===== src/rtl/cpu_defs_pkg.sv =====
// Shared definitions for the hardwired control unit: IR field positions,
// instruction op codes, FSM state encoding and instruction classification.
package cpu_defs_pkg;

  localparam int unsigned OP_MSB = 31;
  localparam int unsigned OP_LSB = 27;
  localparam int unsigned RA_MSB = 26;
  localparam int unsigned RA_LSB = 23;
  localparam int unsigned RB_MSB = 22;
  localparam int unsigned RB_LSB = 19;
  localparam int unsigned RC_MSB = 18;
  localparam int unsigned RC_LSB = 15;

  localparam logic [4:0] OP_ADD  = 5'b00011;
  localparam logic [4:0] OP_SUB  = 5'b00100;
  localparam logic [4:0] OP_AND  = 5'b00101;
  localparam logic [4:0] OP_OR   = 5'b00110;
  localparam logic [4:0] OP_SHR  = 5'b00111;
  localparam logic [4:0] OP_SHL  = 5'b01000;
  localparam logic [4:0] OP_ROR  = 5'b01001;
  localparam logic [4:0] OP_ROL  = 5'b01010;
  localparam logic [4:0] OP_MUL  = 5'b01111;
  localparam logic [4:0] OP_DIV  = 5'b10000;
  localparam logic [4:0] OP_NEG  = 5'b10001;
  localparam logic [4:0] OP_NOT  = 5'b10010;
  localparam logic [4:0] OP_NOP  = 5'b11010;
  localparam logic [4:0] OP_HALT = 5'b11011;

  typedef enum logic [2:0] {T0, T1, T2, T3, T4, T5, T6, HALT} state_e;

  typedef enum logic [2:0] {
    CL_BINARY, CL_UNARY, CL_MULDIV, CL_NOP, CL_HALT, CL_ILLEGAL
  } op_class_e;

  function automatic op_class_e classify(input logic [4:0] op);
    case (op)
      OP_ADD, OP_SUB, OP_AND, OP_OR,
      OP_SHR, OP_SHL, OP_ROR, OP_ROL: return CL_BINARY;
      OP_MUL, OP_DIV:                 return CL_MULDIV;
      OP_NEG, OP_NOT:                 return CL_UNARY;
      OP_NOP:                         return CL_NOP;
      OP_HALT:                        return CL_HALT;
      default:                        return CL_ILLEGAL;
    endcase
  endfunction

endpackage


===== src/rtl/alu_control_unit_if.sv =====
// Control-unit <-> datapath bundle: IR/handshake inputs and all datapath strobes.
interface alu_control_unit_if #(
  parameter int unsigned NUM_REGS = 16,
  parameter int unsigned OPW      = 5
);
  logic [31:0]         ir;
  logic                mem_ready;
  logic                stop;
  logic                PCout, MARin, IncPC, Read, MDRin, MDRout, IRin;
  logic                Yin, Zin, Zhighout, Zlowout, HIin, LOin, PCin;
  logic [NUM_REGS-1:0] Rin;
  logic [NUM_REGS-1:0] Rout;
  logic [OPW-1:0]      opcode;
  logic                run;
  logic                illegal_op;

  modport master (
    input  ir, mem_ready, stop,
    output PCout, MARin, IncPC, Read, MDRin, MDRout, IRin,
           Yin, Zin, Zhighout, Zlowout, HIin, LOin, PCin,
           Rin, Rout, opcode, run, illegal_op
  );

  modport slave (
    output ir, mem_ready, stop,
    input  PCout, MARin, IncPC, Read, MDRin, MDRout, IRin,
           Yin, Zin, Zhighout, Zlowout, HIin, LOin, PCin,
           Rin, Rout, opcode, run, illegal_op
  );
endinterface


===== src/rtl/reg_select_decoder.sv =====
// Binary register index to one-hot select, all-zero when disabled.
module reg_select_decoder #(
  parameter int unsigned NUM_REGS = 16
) (
  input  logic                        en_i,
  input  logic [$clog2(NUM_REGS)-1:0] sel_i,
  output logic [NUM_REGS-1:0]         onehot_o
);
  always_comb begin
    onehot_o = '0;
    if (en_i) onehot_o[sel_i] = 1'b1;
  end
endmodule


===== src/rtl/alu_control_unit.sv =====
// Hardwired Moore control unit sequencing fetch (T0-T2) and execute (T3-T6)
// for ALU, mul/div, nop and halt instructions.
module alu_control_unit
  import cpu_defs_pkg::*;
#(
  parameter int unsigned NUM_REGS = 16,
  parameter int unsigned OPW      = 5
) (
  input  logic                 Clock,
  input  logic                 clear,
  alu_control_unit_if.master   bus
);

  state_e         state_q, state_d;
  op_class_e      cls;
  logic [OPW-1:0] op;
  logic [3:0]     ra, rb, rc;
  logic           last_step;
  logic           rin_en, rout_en;
  logic [3:0]     rout_sel;
  logic           unused_ir;

  assign op        = bus.ir[OP_MSB:OP_LSB];
  assign ra        = bus.ir[RA_MSB:RA_LSB];
  assign rb        = bus.ir[RB_MSB:RB_LSB];
  assign rc        = bus.ir[RC_MSB:RC_LSB];
  assign unused_ir = ^bus.ir[RC_LSB-1:0];
  assign cls       = classify(op);

  // Points where an instruction is complete and stop may divert to HALT.
  assign last_step = (state_q == T6) ||
                     (state_q == T5 && cls != CL_MULDIV) ||
                     (state_q == T3 && (cls == CL_NOP || cls == CL_ILLEGAL));

  always_comb begin
    state_d = state_q;
    case (state_q)
      T0:      state_d = T1;
      T1:      state_d = bus.mem_ready ? T2 : T1;
      T2:      state_d = T3;
      T3:      state_d = (cls == CL_HALT) ? HALT :
                         last_step ? (bus.stop ? HALT : T0) : T4;
      T4:      state_d = T5;
      T5:      state_d = last_step ? (bus.stop ? HALT : T0) : T6;
      T6:      state_d = bus.stop ? HALT : T0;
      default: state_d = HALT;
    endcase
  end

  always_ff @(posedge Clock) begin
    if (!clear) state_q <= T0;
    else        state_q <= state_d;
  end

  logic uses_regs;
  assign uses_regs = (cls == CL_BINARY || cls == CL_UNARY || cls == CL_MULDIV);

  always_comb begin
    bus.PCout      = 1'b0;
    bus.MARin      = 1'b0;
    bus.IncPC      = 1'b0;
    bus.Read       = 1'b0;
    bus.MDRin      = 1'b0;
    bus.MDRout     = 1'b0;
    bus.IRin       = 1'b0;
    bus.Yin        = 1'b0;
    bus.Zin        = 1'b0;
    bus.Zhighout   = 1'b0;
    bus.Zlowout    = 1'b0;
    bus.HIin       = 1'b0;
    bus.LOin       = 1'b0;
    bus.PCin       = 1'b0;
    bus.opcode     = '0;
    bus.illegal_op = 1'b0;
    rin_en         = 1'b0;
    rout_en        = 1'b0;
    rout_sel       = rb;
    if (clear) begin
      case (state_q)
        T0: begin
          bus.PCout = 1'b1;
          bus.MARin = 1'b1;
          bus.IncPC = 1'b1;
          bus.Zin   = 1'b1;
        end
        T1: begin
          bus.Read  = 1'b1;
          bus.MDRin = 1'b1;
        end
        T2: begin
          bus.Zlowout = 1'b1;
          bus.PCin    = 1'b1;
          bus.MDRout  = 1'b1;
          bus.IRin    = 1'b1;
        end
        T3: begin
          bus.Yin        = uses_regs;
          rout_en        = uses_regs;
          bus.illegal_op = (cls == CL_ILLEGAL);
        end
        T4: begin
          rout_en    = 1'b1;
          rout_sel   = (cls == CL_UNARY) ? rb : rc;
          bus.opcode = op;
          bus.Zin    = 1'b1;
        end
        T5: begin
          bus.Zlowout = 1'b1;
          bus.LOin    = (cls == CL_MULDIV);
          rin_en      = (cls != CL_MULDIV);
        end
        T6: begin
          bus.Zhighout = 1'b1;
          bus.HIin     = 1'b1;
        end
        default: ;
      endcase
    end
  end

  assign bus.run = clear && (state_q != HALT);

  reg_select_decoder #(.NUM_REGS(NUM_REGS)) u_rin_dec (
    .en_i     (rin_en),
    .sel_i    (ra),
    .onehot_o (bus.Rin)
  );

  reg_select_decoder #(.NUM_REGS(NUM_REGS)) u_rout_dec (
    .en_i     (rout_en),
    .sel_i    (rout_sel),
    .onehot_o (bus.Rout)
  );

endmodule


===== src/flat_wrapper.sv =====
// flat-port wrapper written by rule: the top's interface ports become plain ports
module alu_control_unit_flat import cpu_defs_pkg::*;
#(
  parameter int unsigned NUM_REGS = 16,
  parameter int unsigned OPW      = 5
)
  (Clock, clear, bus_ir, bus_mem_ready, bus_stop, bus_PCout, bus_MARin, bus_IncPC, bus_Read, bus_MDRin, bus_MDRout, bus_IRin, bus_Yin, bus_Zin, bus_Zhighout, bus_Zlowout, bus_HIin, bus_LOin, bus_PCin, bus_Rin, bus_Rout, bus_opcode, bus_run, bus_illegal_op);
  alu_control_unit_if #(.NUM_REGS(NUM_REGS), .OPW(OPW)) bus_i ();
  input  logic Clock;
  input  logic clear;
  input wire logic [$bits(bus_i.ir)-1:0] bus_ir;
  input wire logic [$bits(bus_i.mem_ready)-1:0] bus_mem_ready;
  input wire logic [$bits(bus_i.stop)-1:0] bus_stop;
  output wire logic [$bits(bus_i.PCout)-1:0] bus_PCout;
  output wire logic [$bits(bus_i.MARin)-1:0] bus_MARin;
  output wire logic [$bits(bus_i.IncPC)-1:0] bus_IncPC;
  output wire logic [$bits(bus_i.Read)-1:0] bus_Read;
  output wire logic [$bits(bus_i.MDRin)-1:0] bus_MDRin;
  output wire logic [$bits(bus_i.MDRout)-1:0] bus_MDRout;
  output wire logic [$bits(bus_i.IRin)-1:0] bus_IRin;
  output wire logic [$bits(bus_i.Yin)-1:0] bus_Yin;
  output wire logic [$bits(bus_i.Zin)-1:0] bus_Zin;
  output wire logic [$bits(bus_i.Zhighout)-1:0] bus_Zhighout;
  output wire logic [$bits(bus_i.Zlowout)-1:0] bus_Zlowout;
  output wire logic [$bits(bus_i.HIin)-1:0] bus_HIin;
  output wire logic [$bits(bus_i.LOin)-1:0] bus_LOin;
  output wire logic [$bits(bus_i.PCin)-1:0] bus_PCin;
  output wire logic [$bits(bus_i.Rin)-1:0] bus_Rin;
  output wire logic [$bits(bus_i.Rout)-1:0] bus_Rout;
  output wire logic [$bits(bus_i.opcode)-1:0] bus_opcode;
  output wire logic [$bits(bus_i.run)-1:0] bus_run;
  output wire logic [$bits(bus_i.illegal_op)-1:0] bus_illegal_op;
  assign bus_i.ir = bus_ir;
  assign bus_i.mem_ready = bus_mem_ready;
  assign bus_i.stop = bus_stop;
  assign bus_PCout = bus_i.PCout;
  assign bus_MARin = bus_i.MARin;
  assign bus_IncPC = bus_i.IncPC;
  assign bus_Read = bus_i.Read;
  assign bus_MDRin = bus_i.MDRin;
  assign bus_MDRout = bus_i.MDRout;
  assign bus_IRin = bus_i.IRin;
  assign bus_Yin = bus_i.Yin;
  assign bus_Zin = bus_i.Zin;
  assign bus_Zhighout = bus_i.Zhighout;
  assign bus_Zlowout = bus_i.Zlowout;
  assign bus_HIin = bus_i.HIin;
  assign bus_LOin = bus_i.LOin;
  assign bus_PCin = bus_i.PCin;
  assign bus_Rin = bus_i.Rin;
  assign bus_Rout = bus_i.Rout;
  assign bus_opcode = bus_i.opcode;
  assign bus_run = bus_i.run;
  assign bus_illegal_op = bus_i.illegal_op;
  alu_control_unit #(.NUM_REGS(NUM_REGS), .OPW(OPW)) u_core (.Clock(Clock), .clear(clear), .bus(bus_i));
endmodule

===== config.mk =====
export PLATFORM = ihp-sg13g2
export DESIGN_NAME = alu_control_unit_flat
export DESIGN_NICKNAME = d
export VERILOG_FILES = /design/src/rtl/cpu_defs_pkg.sv /design/src/rtl/alu_control_unit_if.sv /design/src/rtl/reg_select_decoder.sv /design/src/rtl/alu_control_unit.sv /design/src/flat_wrapper.sv
export SDC_FILE = /design/constraint.sdc
export NUM_CORES = 1
export LEC_CHECK = 0
export BUFFER_PORTS_ARGS = -buffer_cell sg13g2_buf_4
export CAP_MARGIN = 20
export CELL_PAD_IN_SITES_DETAIL_PLACEMENT = 1
export CELL_PAD_IN_SITES_GLOBAL_PLACEMENT = 1
export CORE_UTILIZATION = 30
export CTS_BUF_LIST = sg13g2_buf_4 sg13g2_buf_8
export CTS_CLUSTER_SIZE = 7
export DETAILED_ROUTE_END_ITERATION = 10
export GPL_TIMING_DRIVEN = 0
export PLACE_DENSITY = 0.87
export SYNTH_ARGS = -nofsm -noshare
export SYNTH_HDL_FRONTEND = slang
export SYNTH_HIERARCHICAL = 1
export SYNTH_SLANG_ARGS = --single-unit

===== constraint.sdc =====
create_clock -name Clock -period 3 [get_ports Clock]
set_clock_uncertainty 0.2 [all_clocks]
set_input_delay 0 -clock Clock [delete_from_list [all_inputs] [get_ports Clock]]
set_output_delay 0 -clock Clock [all_outputs]
set_load 0.1 [all_outputs]

* Word-level counts from Yosys, hierarchy flattened
Memories as Yosys holds them, arrays and structs flattened.
Index checks and enable logic that the tools add are counted.
** Word-level totals
- Register bits after elaboration :: 3
- Latch bits :: 0
- Memory bits (writable) :: 0
- ROM bits :: 96
- Input bits :: 36
- Output and inout bits :: 53
- Logic and storage cells :: 72
- Memories kept :: 1
** Memory list
- (name not given) :: depth 32, bits a word 3, read ports 1, clocked after Yosys merged registers in 0, wr ports 0, RTL line cpu_defs_pkg.sv:36 : case (op)
** Operators by class
- $add $sub $neg :: 0
- Multipliers :: 0
- Divide/modulo/power cells :: 0
- $lt $le $gt $ge :: 4
- Eq/ne operators :: 13
- Shift operators :: 0
- Muxes and demuxes :: 39
- Bitwise gates (word level) :: 0
- Reductions and logical operators :: 14
** Operators by type and width (count)
- $mux 16 :: 2
- $mux 1 :: 23
- $pmux 3 s7 :: 1
- $eq 3x3->1 const B :: 5
- $eq 3x2->1 const B :: 4
- $mux 3 :: 4
- $mux 4 :: 3
- $lt 4x5->1 const B :: 2
- $mux 5 :: 2
- $demux 1 s4 :: 2
- $ge 4x1->1 const B :: 2
- $eq 3x1->1 const B :: 2
- $logic_not 3->1 :: 2
- $logic_and 1x1->1 :: 5
- $logic_or 1x1->1 :: 5
- $reduce_or 2->1 :: 2
- $ne 3x2->1 const B :: 1
- $ne 3x3->1 const B :: 1
- $mux 2 :: 1
- $pmux 1 s2 :: 1

* Logic depth before layout (Yosys ltp)
Gate-level depths: netlist (run 1).
An unclocked memory read counts as a cell.
- Word-level depth :: 10
- Mapped depth :: 9
- Mapped depth without buffers :: 8

* By module
Netlist (run 1), hierarchy kept.
** By module, submodules not included
- alu_control_unit :: times used 1, cells each 111, area an instance 1242.8 um^2, sequential area each 147.0 um^2
- reg_select_decoder at u_core.u_rout_dec :: times used 1, cells each 23, area an instance 214.1 um^2, sequential area each 0.0 um^2
- reg_select_decoder at u_core.u_rin_dec :: times used 1, cells each 23, area an instance 206.8 um^2, sequential area each 0.0 um^2

* Worst setup path after synthesis (run 1)
No wires, ideal clock.
- Kind :: reg-to-output
- Start point :: register u_core.state_q[1]
- End point :: output bus_Rout[0]
- Data arrival time :: 2488 ps
- Required time :: 2800 ps
- Path slack :: 312 ps
- Cell stages (with the launch flop) :: 8
- Path buffers :: 1
- Cell sequence :: dfrbpq_1 buf_1 nand2_1 nor2_1 and2_1 or2_1 nand2b_1 nor4_1
** On the way
- Elaborated cells on any way between the ends :: 12
** RTL lines
- start, declared :: RTL line alu_control_unit.sv:14 : state_e state_q, state_d;
- start signal, assigned :: RTL line alu_control_unit.sv:52 : else state_q <= state_d;
- $eq 3x3->1 / $eq 3x2->1 (equally long branches) :: RTL line alu_control_unit.sv:79 : case (state_q)
- $pmux 1 s2 (*) :: RTL line alu_control_unit.sv:79
- $mux 1 (*) :: RTL line alu_control_unit.sv:78 : if (clear) begin
- named net u_core.rout_en :: RTL line alu_control_unit.sv:19 : logic rin_en, rout_en;
- $mux 16 (*) :: RTL line reg_select_decoder.sv:11 : if (en_i) onehot_o[sel_i] = 1'b1;
- end, declared :: RTL line flat_wrapper.sv:29 : output wire logic [$bits(bus_i.Rout)-1:0] bus_Rout;
Mark *: on every way through the listed nets, which the timed path passes. The rest lies on a longest branch.

* Worst setup path after layout (run 1)
- Start point :: input bus_ir[31]
- End point :: output bus_Rout[5]
** On the way
- Word-level cells in the longest chain between the ends :: 10
- Elaborated cells on any way between the ends :: 17
** Ends and longest elaborated chain
- start, declared :: RTL line flat_wrapper.sv:11 : input wire logic [$bits(bus_i.ir)-1:0] bus_ir;
- $mem_v2 32x3 (*)
- $eq 3x1->1 (*) :: RTL line alu_control_unit.sv:103 : rout_sel = (cls == CL_UNARY) ? rb : rc;
- $mux 4 (*) :: RTL line alu_control_unit.sv:103
- $mux 4 (*) :: RTL line alu_control_unit.sv:79
- $mux 4 (*) :: RTL line alu_control_unit.sv:78
- named net u_core.rout_sel[1] :: RTL line alu_control_unit.sv:20 : logic [3:0] rout_sel;
- $lt 4x5->1 (implied by the code) / $ge 4x1->1 (equally long branches) :: RTL line reg_select_decoder.sv:11
- $logic_and 1x1->1 (implied by the code) :: RTL line reg_select_decoder.sv:11
- $mux 1 (implied by the code) :: RTL line reg_select_decoder.sv:11
- $demux 1 s4 (*) :: RTL line reg_select_decoder.sv:11
- $mux 16 (*) :: RTL line reg_select_decoder.sv:11
Marked as above.

==> results of run 1 <==
## cell usage after synthesis (all sizes together)
cell type / count / area share [%]
a21oi: 5 / 2.7
nor4: 4 / 3.3
nand2b: 8 / 4.4
buf: 11 / 8.1
mux2: 6 / 6.5
a221oi: 3 / 2.6
or2: 1 / 0.55
dfrbpq: 3 / 8.8
nand3: 6 / 3.3
inv: 6 / 2.1
a22oi: 2 / 1.3
and2: 7 / 3.9
nor2: 31 / 14
nand4: 1 / 0.65
nor3: 21 / 13
nor2b: 5 / 2.7
tiehi: 1 / 0.44
nand3b: 4 / 3.1
a21o: 6 / 4.6
o21ai: 11 / 6.0
nand2: 12 / 5.7
xnor2: 1 / 0.87
and3: 2 / 1.5
## worst paths after layout
check / from / to / slack (ps) / cells past startpoint
hold / removal: bus_mem_ready / u_core/state_q[0] / 10 / 5
setup reg to reg: u_core/state_q[0] / u_core/state_q[2] / 1390 / 6
hold reg to reg: u_core/state_q[1] / u_core/state_q[0] / 290 / 4
setup / recovery: bus_ir[31] / bus_Rout[5] / 940 / 9
## cells in the final DEF (no fill, tap or decap)
| cell | Yosys | final |
|---|---|---|
| a21o_1 | 6 | 6 |
| a21oi_1 | 5 | 5 |
| a221oi_1 | 3 | 3 |
| a22oi_1 | 2 | 2 |
| and2_1 | 6 | 6 |
| and2_2 | 1 | 1 |
| and3_1 | 2 | 2 |
| buf_1 | 9 | 15 |
| buf_16 | 1 | 1 |
| buf_4 | 0 | 74 |
| buf_8 | 1 | 1 |
| dfrbpq_1 | 3 | 3 |
| dlygate4sd3_1 | 0 | 3 |
| inv_1 | 5 | 6 |
| inv_2 | 1 | 1 |
| mux2_1 | 6 | 6 |
| nand2_1 | 10 | 10 |
| nand2_2 | 2 | 2 |
| nand2b_1 | 8 | 8 |
| nand3_1 | 6 | 6 |
| nand3b_1 | 4 | 4 |
| nand4_1 | 1 | 1 |
| nor2_1 | 30 | 30 |
| nor2_2 | 1 | 1 |
| nor2b_1 | 5 | 5 |
| nor3_1 | 17 | 17 |
| nor3_2 | 4 | 4 |
| nor4_1 | 3 | 3 |
| nor4_2 | 1 | 1 |
| o21ai_1 | 11 | 11 |
| or2_1 | 1 | 1 |
| tiehi | 1 | 3 |
| xnor2_1 | 1 | 1 |
## layout make-up
type	instances	area, sq um	area share (%)
tie	3	21.8	0.764
sequential	3	147	5.16
timing repair buffer	80	1120	39.4
clock buffer	3	43.5	1.53
buffer	11	134	4.71
clock inverter	1	5.44	0.191
multi-input combinational	136	1340	47.0
inverter	6	34.5	1.21
## routing by layer
layer / wire (microns) / up-vias / global-route usage, %
Metal1: - / 716 / -
Metal4: 25 / 0 / 0
Metal2: 3110 / 581 / 17.2
Metal5: 0 / - / 0
Metal3: 2850 / 7 / 10.8
## per-stage QoR
step	cell area (sq um)	hold slack [ps]	power [mW]
after floorplan	1680	-79.5	0.155
after global placement	2710	35.9	0.197
after detailed placement	2750	32.5	0.201
after CTS	2850	12.3	0.254
after global routing	2850	30.1	0.268
final	2850	9.53	0.254
## cells by family after synthesis
logic type | Yosys count
AND/OR/NAND/NOR | 102
AO/OA/AOI/OAI | 27
buffers and inverters | 17
multiplexers | 6
flip-flops | 3
XOR/XNOR | 1
other | 1
## critical path, stage by stage
cell           delay [ps]
dlygate4sd3_1         410
buf_16                100
buf_1                 150
nand2_1               110
o21ai_1               260
mux2_1                290
nand3b_1              230
nor2_1                110
buf_4                 190
## power groups by stage
stage / Combinational, mW / Clock (mW) / Sequential (mW)
after global routing: 0.153 / 0.0537 / 0.0613
after detailed placement: 0.140 / 0 / 0.0613
after CTS: 0.143 / 0.0505 / 0.0608
after floorplan: 0.0942 / 0 / 0.0604
after global placement: 0.135 / 0 / 0.0612
final: 0.143 / 0.0503 / 0.0609
==> metrics.yaml, run 1 <==
required_ps: 2800
dp_hpwl_mm: 5.15
hold_viol: 0
drtAntennaViolNets: 0
dp.cells: 236
synth_seq_area_share_pct: 8.83
dieArea_sq_mm: 0.0120
drt-wirelength-per-cell_microns: 24.6
postCtsSetupBuffers: 0
syn_to_final_growth_pct: 71.3
status: "finished, final reports clean"
synth-compound-area-share_pct: 17.2
core_area_sq_mm: 0.00531
stdcell_count: 243
vias_per_cell: 5.37
synth.area.mux_share_pct: 6.54
crit_arrival_ps: 1860
swShare_pct: 41.6
synth-seq-cells: 3
fin_nets: 280
worst_pin_slew_ps: 341
cts_hold_buf: 3
slew_violations: 0
drt-pass1-iter-count: 4
clockBufferDepth: 2
maxSlewHeadroom_pct: 86.4
synth_xor_area_share_pct: 0.872
p_clk_share_pct: 19.8
combPwrFrac_pct: 56.2
synthesis.instances: 157
cts-root-buf: "buf_4"
num_antenna_cells: 0
rows: 19
dp_worst_setup_slack_ps: 1160
synth_comb_area_leader: "simple AND/OR/NAND/NOR gates"
p_int_mw: 0.148
tap_cells: 0
hold_class: "in -> reg"
cts_tree: "built"
startpoint_type: "input pin"
syn_area_sq_mm: 0.00166
numCtsBuffers: 3
finalCoreUtilization_pct: 53.7
layout-drive-gt1-share_pct: 35.4
first_global_vias: 1397
clk_latency_ps: 150
start_util_pct: 31.3
fin_crit_ps: 2060
place_congestion: 0.558
drv_fanout: 0
path_class: "in -> out"
grt_max_degree: 9
reg_top3: "u_core/state_q: 3 flops"
seqPwrFrac_pct: 24.0
power-per-cell-area_mw_per_mm2: 89.1
drc_errors: 0
clkSinkCount: 3
avgSynthCellArea_sq_um: 10.6
routed_wl_mm: 5.98
htree_levels: 1
cp_max_fo: 8
port_buffers: 71
rsz0062_at_grt: "no"
die_y_microns: 109
max-vdd-ir-drop_v: 0.00146
p_leak_nw: 150
drtIter0Drc: 58
endpoint_kind: "primary output"
track_usage_pct: 6.79
post-route-period-util_pct: 68.6
fillers: 418
antenna_found_initial: 0
largest_reg_flops: 3
cts_resized: 0
vias: 1304
worst_slack_ps: 943
final.setup.tns_ps: 0
setup_viol: 0
grt_pass1_wl_mm: 9.37
clkSlewWorstSetupHoldPaths_ps: 30
pin_count: 89
yosysWarnings: 6
p_sw_mw: 0.106
cap_violations: 0
fp.dieW_microns: 109
grt_overflow: 0
synthSimpleGateAreaFrac_pct: 55.9
top_register: "u_core/state_q"
max_freq_mhz: 486
yosysUniqueCellTypes: 31
No activity file was read; power rests on OpenSTA's default activity.
==> inputs of run 2 (changes only) <==
--- a/config.mk
+++ b/config.mk
@@ -5,16 +5,17 @@
 export SDC_FILE = /design/constraint.sdc
 export NUM_CORES = 1
 export LEC_CHECK = 0
+export ABC_AREA = 1
 export BUFFER_PORTS_ARGS = -buffer_cell sg13g2_buf_4
 export CAP_MARGIN = 20
 export CELL_PAD_IN_SITES_DETAIL_PLACEMENT = 1
 export CELL_PAD_IN_SITES_GLOBAL_PLACEMENT = 1
-export CORE_UTILIZATION = 30
+export CORE_UTILIZATION = 23
 export CTS_BUF_LIST = sg13g2_buf_4 sg13g2_buf_8
 export CTS_CLUSTER_SIZE = 7
 export DETAILED_ROUTE_END_ITERATION = 10
 export GPL_TIMING_DRIVEN = 0
-export PLACE_DENSITY = 0.87
+export PLACE_DENSITY = 0.76
 export SYNTH_ARGS = -nofsm -noshare
 export SYNTH_HDL_FRONTEND = slang
 export SYNTH_HIERARCHICAL = 1
==> constraint.sdc (replaced) <==
create_clock -name Clock -period 1.7 [get_ports Clock]
set_clock_uncertainty 0.2 [all_clocks]
set_input_delay 0 -clock Clock [delete_from_list [all_inputs] [get_ports Clock]]
set_output_delay 0 -clock Clock [all_outputs]
set_load 0.1 [all_outputs]
==> metrics.yaml, run 2 <==
status: "finished, final reports clean"
seqPwrFrac_pct: 22.7  # -1.3 points
clockBufferDepth: 2  # unchanged
drv_fanout: 0  # unchanged
track_usage_pct: 5.86  # -0.93 points
rows: 21  # +2
startpoint_type: "register"
synth_seq_area_share_pct: 9.41  # +0.57 points
synthSimpleGateAreaFrac_pct: 63.1  # +7.1 points
syn_area_sq_mm: 0.00156  # -6.1%
dp_worst_setup_slack_ps: -107  # -1270 ps
clkSinkCount: 3  # unchanged
cts-root-buf: "buf_4"
slowest_stage: "dfrbpq_2"
synth_top_cell_by_area: "nor2_1"
vias: 1321  # +1.3%
cp_max_fo: 4  # -4
grt_overflow: 0  # unchanged
hold_class: "in -> reg"
clk_latency_ps: 150  # about the same
drt-pass1-iter-count: 4  # unchanged
required_ps: 1500  # -1300 ps
yosysMostFrequentCell: "nor2_1"
max-vdd-ir-drop_v: 0.00278  # +91%
combPwrFrac_pct: 59.2  # +3.0 points
port_buffers: 73  # +2.8%
synthFlopType: "dfrbpq_1"
crit_family: "simple AND/OR/NAND/NOR gates"
mostFrequentLayoutCell: "buf_4"
cts_tree: "built"
p_leak_nw: 213  # +42%
dp_hpwl_mm: 5.37  # +4.2%
place_congestion: 0.510  # -8.6%
fin_crit_ps: 1600
yosysUniqueCellTypes: 21  # -32%
drc_errors: 0  # unchanged
maxSlewHeadroom_pct: 91.9  # +5.5 points
synth-compound-area-share_pct: 6.62  # -11 points
hold_viol: 0  # unchanged
syn_to_final_growth_pct: 104
fp.dieW_microns: 117  # +7.3%
avgSynthCellArea_sq_um: 8.78  # -17%
layout-drive-gt1-share_pct: 50.7  # +15 points
drtIter0Drc: 37  # -36%
die_y_microns: 117  # +7.3%
post-route-period-util_pct: 94.1
fin_hold_ws_ps: 2.87  # -6.67 ps
largest_reg_flops: 3  # unchanged
antenna_found_initial: 0  # unchanged
synth-seq-cells: 3  # unchanged
register_area_sq_um: 149  # +1.2%
numCtsBuffers: 3  # unchanged
setup_viol: 0  # unchanged
synthTopCellsByCount: "nor2_1 (50), inv_1 (26), nand2_1 (21)"
num_antenna_cells: 0  # unchanged
grt_max_degree: 9  # unchanged
dieArea_sq_mm: 0.0138  # +15%
clkSlewWorstSetupHoldPaths_ps: 30  # about the same
power-per-cell-area_mw_per_mm2: 158  # +77%
crit_arrival_ps: 1400  # -460 ps
pin_count: 89  # unchanged
start_util_pct: 24.0  # -7.4 points
crit_buf_inv: 3  # -1
path_class: "reg -> out"
worst_slack_ps: 99.5  # -844 ps
cap_violations: 0  # unchanged
core_area_sq_mm: 0.00652  # +23%
tap_cells: 0  # unchanged
endpoint_kind: "primary output"
vias_per_cell: 4.93  # -8.1%
p_sw_mw: 0.228  # +120%
worst_pin_slew_ps: 204  # -137 ps
multi_input_area_sq_mm: 0.00130  # -2.8%
slew_violations: 0  # unchanged
fin_nets: 305  # +8.9%
synth_top_area_share_pct: 23.2  # +10 points
slowest_delay_ps: 200  # -210 ps
htree_levels: 1  # unchanged
p_int_mw: 0.274  # +85%
rsz0062_at_grt: "yes"
grt_pass1_wl_mm: 9.31  # -0.69%
crit_path_cell_trace: "inv_1 > nor2_1 > inv_1 > nor2_2 > nand2_2 > nor2_2 > nand3_1 > nor2_1 > buf_8"
synth_xor_area_share_pct: 0  # -0.87 points
synthesis.instances: 178  # +13%
swShare_pct: 45.4  # +3.7 points
synth_area_leaders: "nor2_1 (23%), nand2_1 (9.8%), dfrbpq_1 (9.4%), nand3_1 (9.3%), inv_1 (9.1%)"
synth.area.mux_share_pct: 4.65  # -1.9 points
fillers: 511  # +22%
reg_top3: "u_core/state_q: 3 flops"
max_freq_mhz: 625
synth_comb_area_leader: "simple AND/OR/NAND/NOR gates"
drt-wirelength-per-cell_microns: 23.3  # -5.5%
p_clk_share_pct: 18.1  # -1.7 points
top_register: "u_core/state_q"
final_cell_mix: "buf_4 (58), nor2_1 (34), inv_1 (26)"
first_global_vias: 1414  # +1.2%
routed_wl_mm: 6.23  # +4.2%
yosysWarnings: 6  # unchanged
drtAntennaViolNets: 0  # unchanged
final.setup.tns_ps: 0  # unchanged
-- run 2: changes by cell type in the layout (fill, tap and decap cells not counted), sizes merged, moves of 7 or more --
cell	delta
nand2	+15
nor3	-14
nand2b	-7
nand3	+10
nor2	+23
o21ai	-9
inv	+26
-- run 2: per-layer routing --
layer | wire, microns | vias up | track usage, % | share of wire, %
Metal5 | 0 | - | 0 | 0
Metal4 | 42 | 0 | 0.0344 | 0.67
Metal3 | 2210 | 6 | 7.92 | 35
Metal2 | 3980 | 590 | 16.6 | 64
Metal1 | - | 725 | - | -
-- run 2: final timing paths --
path | cells after the start | end | slack (ps) | start
worst max-delay path | 9 | bus_Rin[7] | 100 | u_core/state_q[0]
worst min-delay path | 5 | u_core/state_q[1] | 3 | bus_mem_ready
worst max register to register | 10 | u_core/state_q[1] | 330 | u_core/state_q[0]
worst min register to register | 4 | u_core/state_q[2] | 310 | u_core/state_q[0]
-- run 2: logic make-up after synthesis --
| group | count (synthesis) |
|---|---|
| muxes | 4 |
| DFF | 3 |
| buffers and inverters | 39 |
| and+or+nand+nor | 120 |
| AOI/OAI and AO/OA | 11 |
| other | 1 |
-- run 2: power by group through the flow --
stage	Combinational [mW]	Sequential [mW]	Clock, mW
CTS	0.293	0.114	0.0925
global placement	0.284	0.114	0
floorplan	0.199	0.113	0
finish	0.297	0.114	0.0908
global route	0.319	0.115	0.0975
detailed placement	0.288	0.115	0
-- run 2: area by class of cell --
class | count | area share [%]
flip-flops and latches | 3 | 4.67
inverters | 32 | 6.21
plain buffers | 7 | 1.71
clock inverters | 1 | 0.171
tie cells | 3 | 0.684
clock buffers | 3 | 1.37
repair buffers | 84 | 44.3
multi-input cells | 135 | 40.9
-- run 2: what timing repair did --
item | in CTS | in global routing
setup endpoints to repair | 24 | 32
hold endpoints to repair | 2 | 0
gates resized for setup | 4 | 30
setup buffers | 7 | 2
hold buffers | 1 | 0
cloned | 0 | 0
pin swaps | 9 | 4
-- run 2: tightest hold or removal path, stage by stage --
cell and delay, ps:
buf_4 60, nand3_1 40, nand3b_1 90, a21oi_1 60
a21oi_1 70
-- run 2: per-stage QoR --
step,utilization (%),power (mW),instances,area (sq um)
floorplan,-,0.311,180,1690
global placement,42.2,0.398,253,2750
detailed placement,42.3,0.403,254,2760
CTS,45.1,0.500,266,2940
global route,48.9,0.531,268,3180
finish,48.9,0.502,268,3180
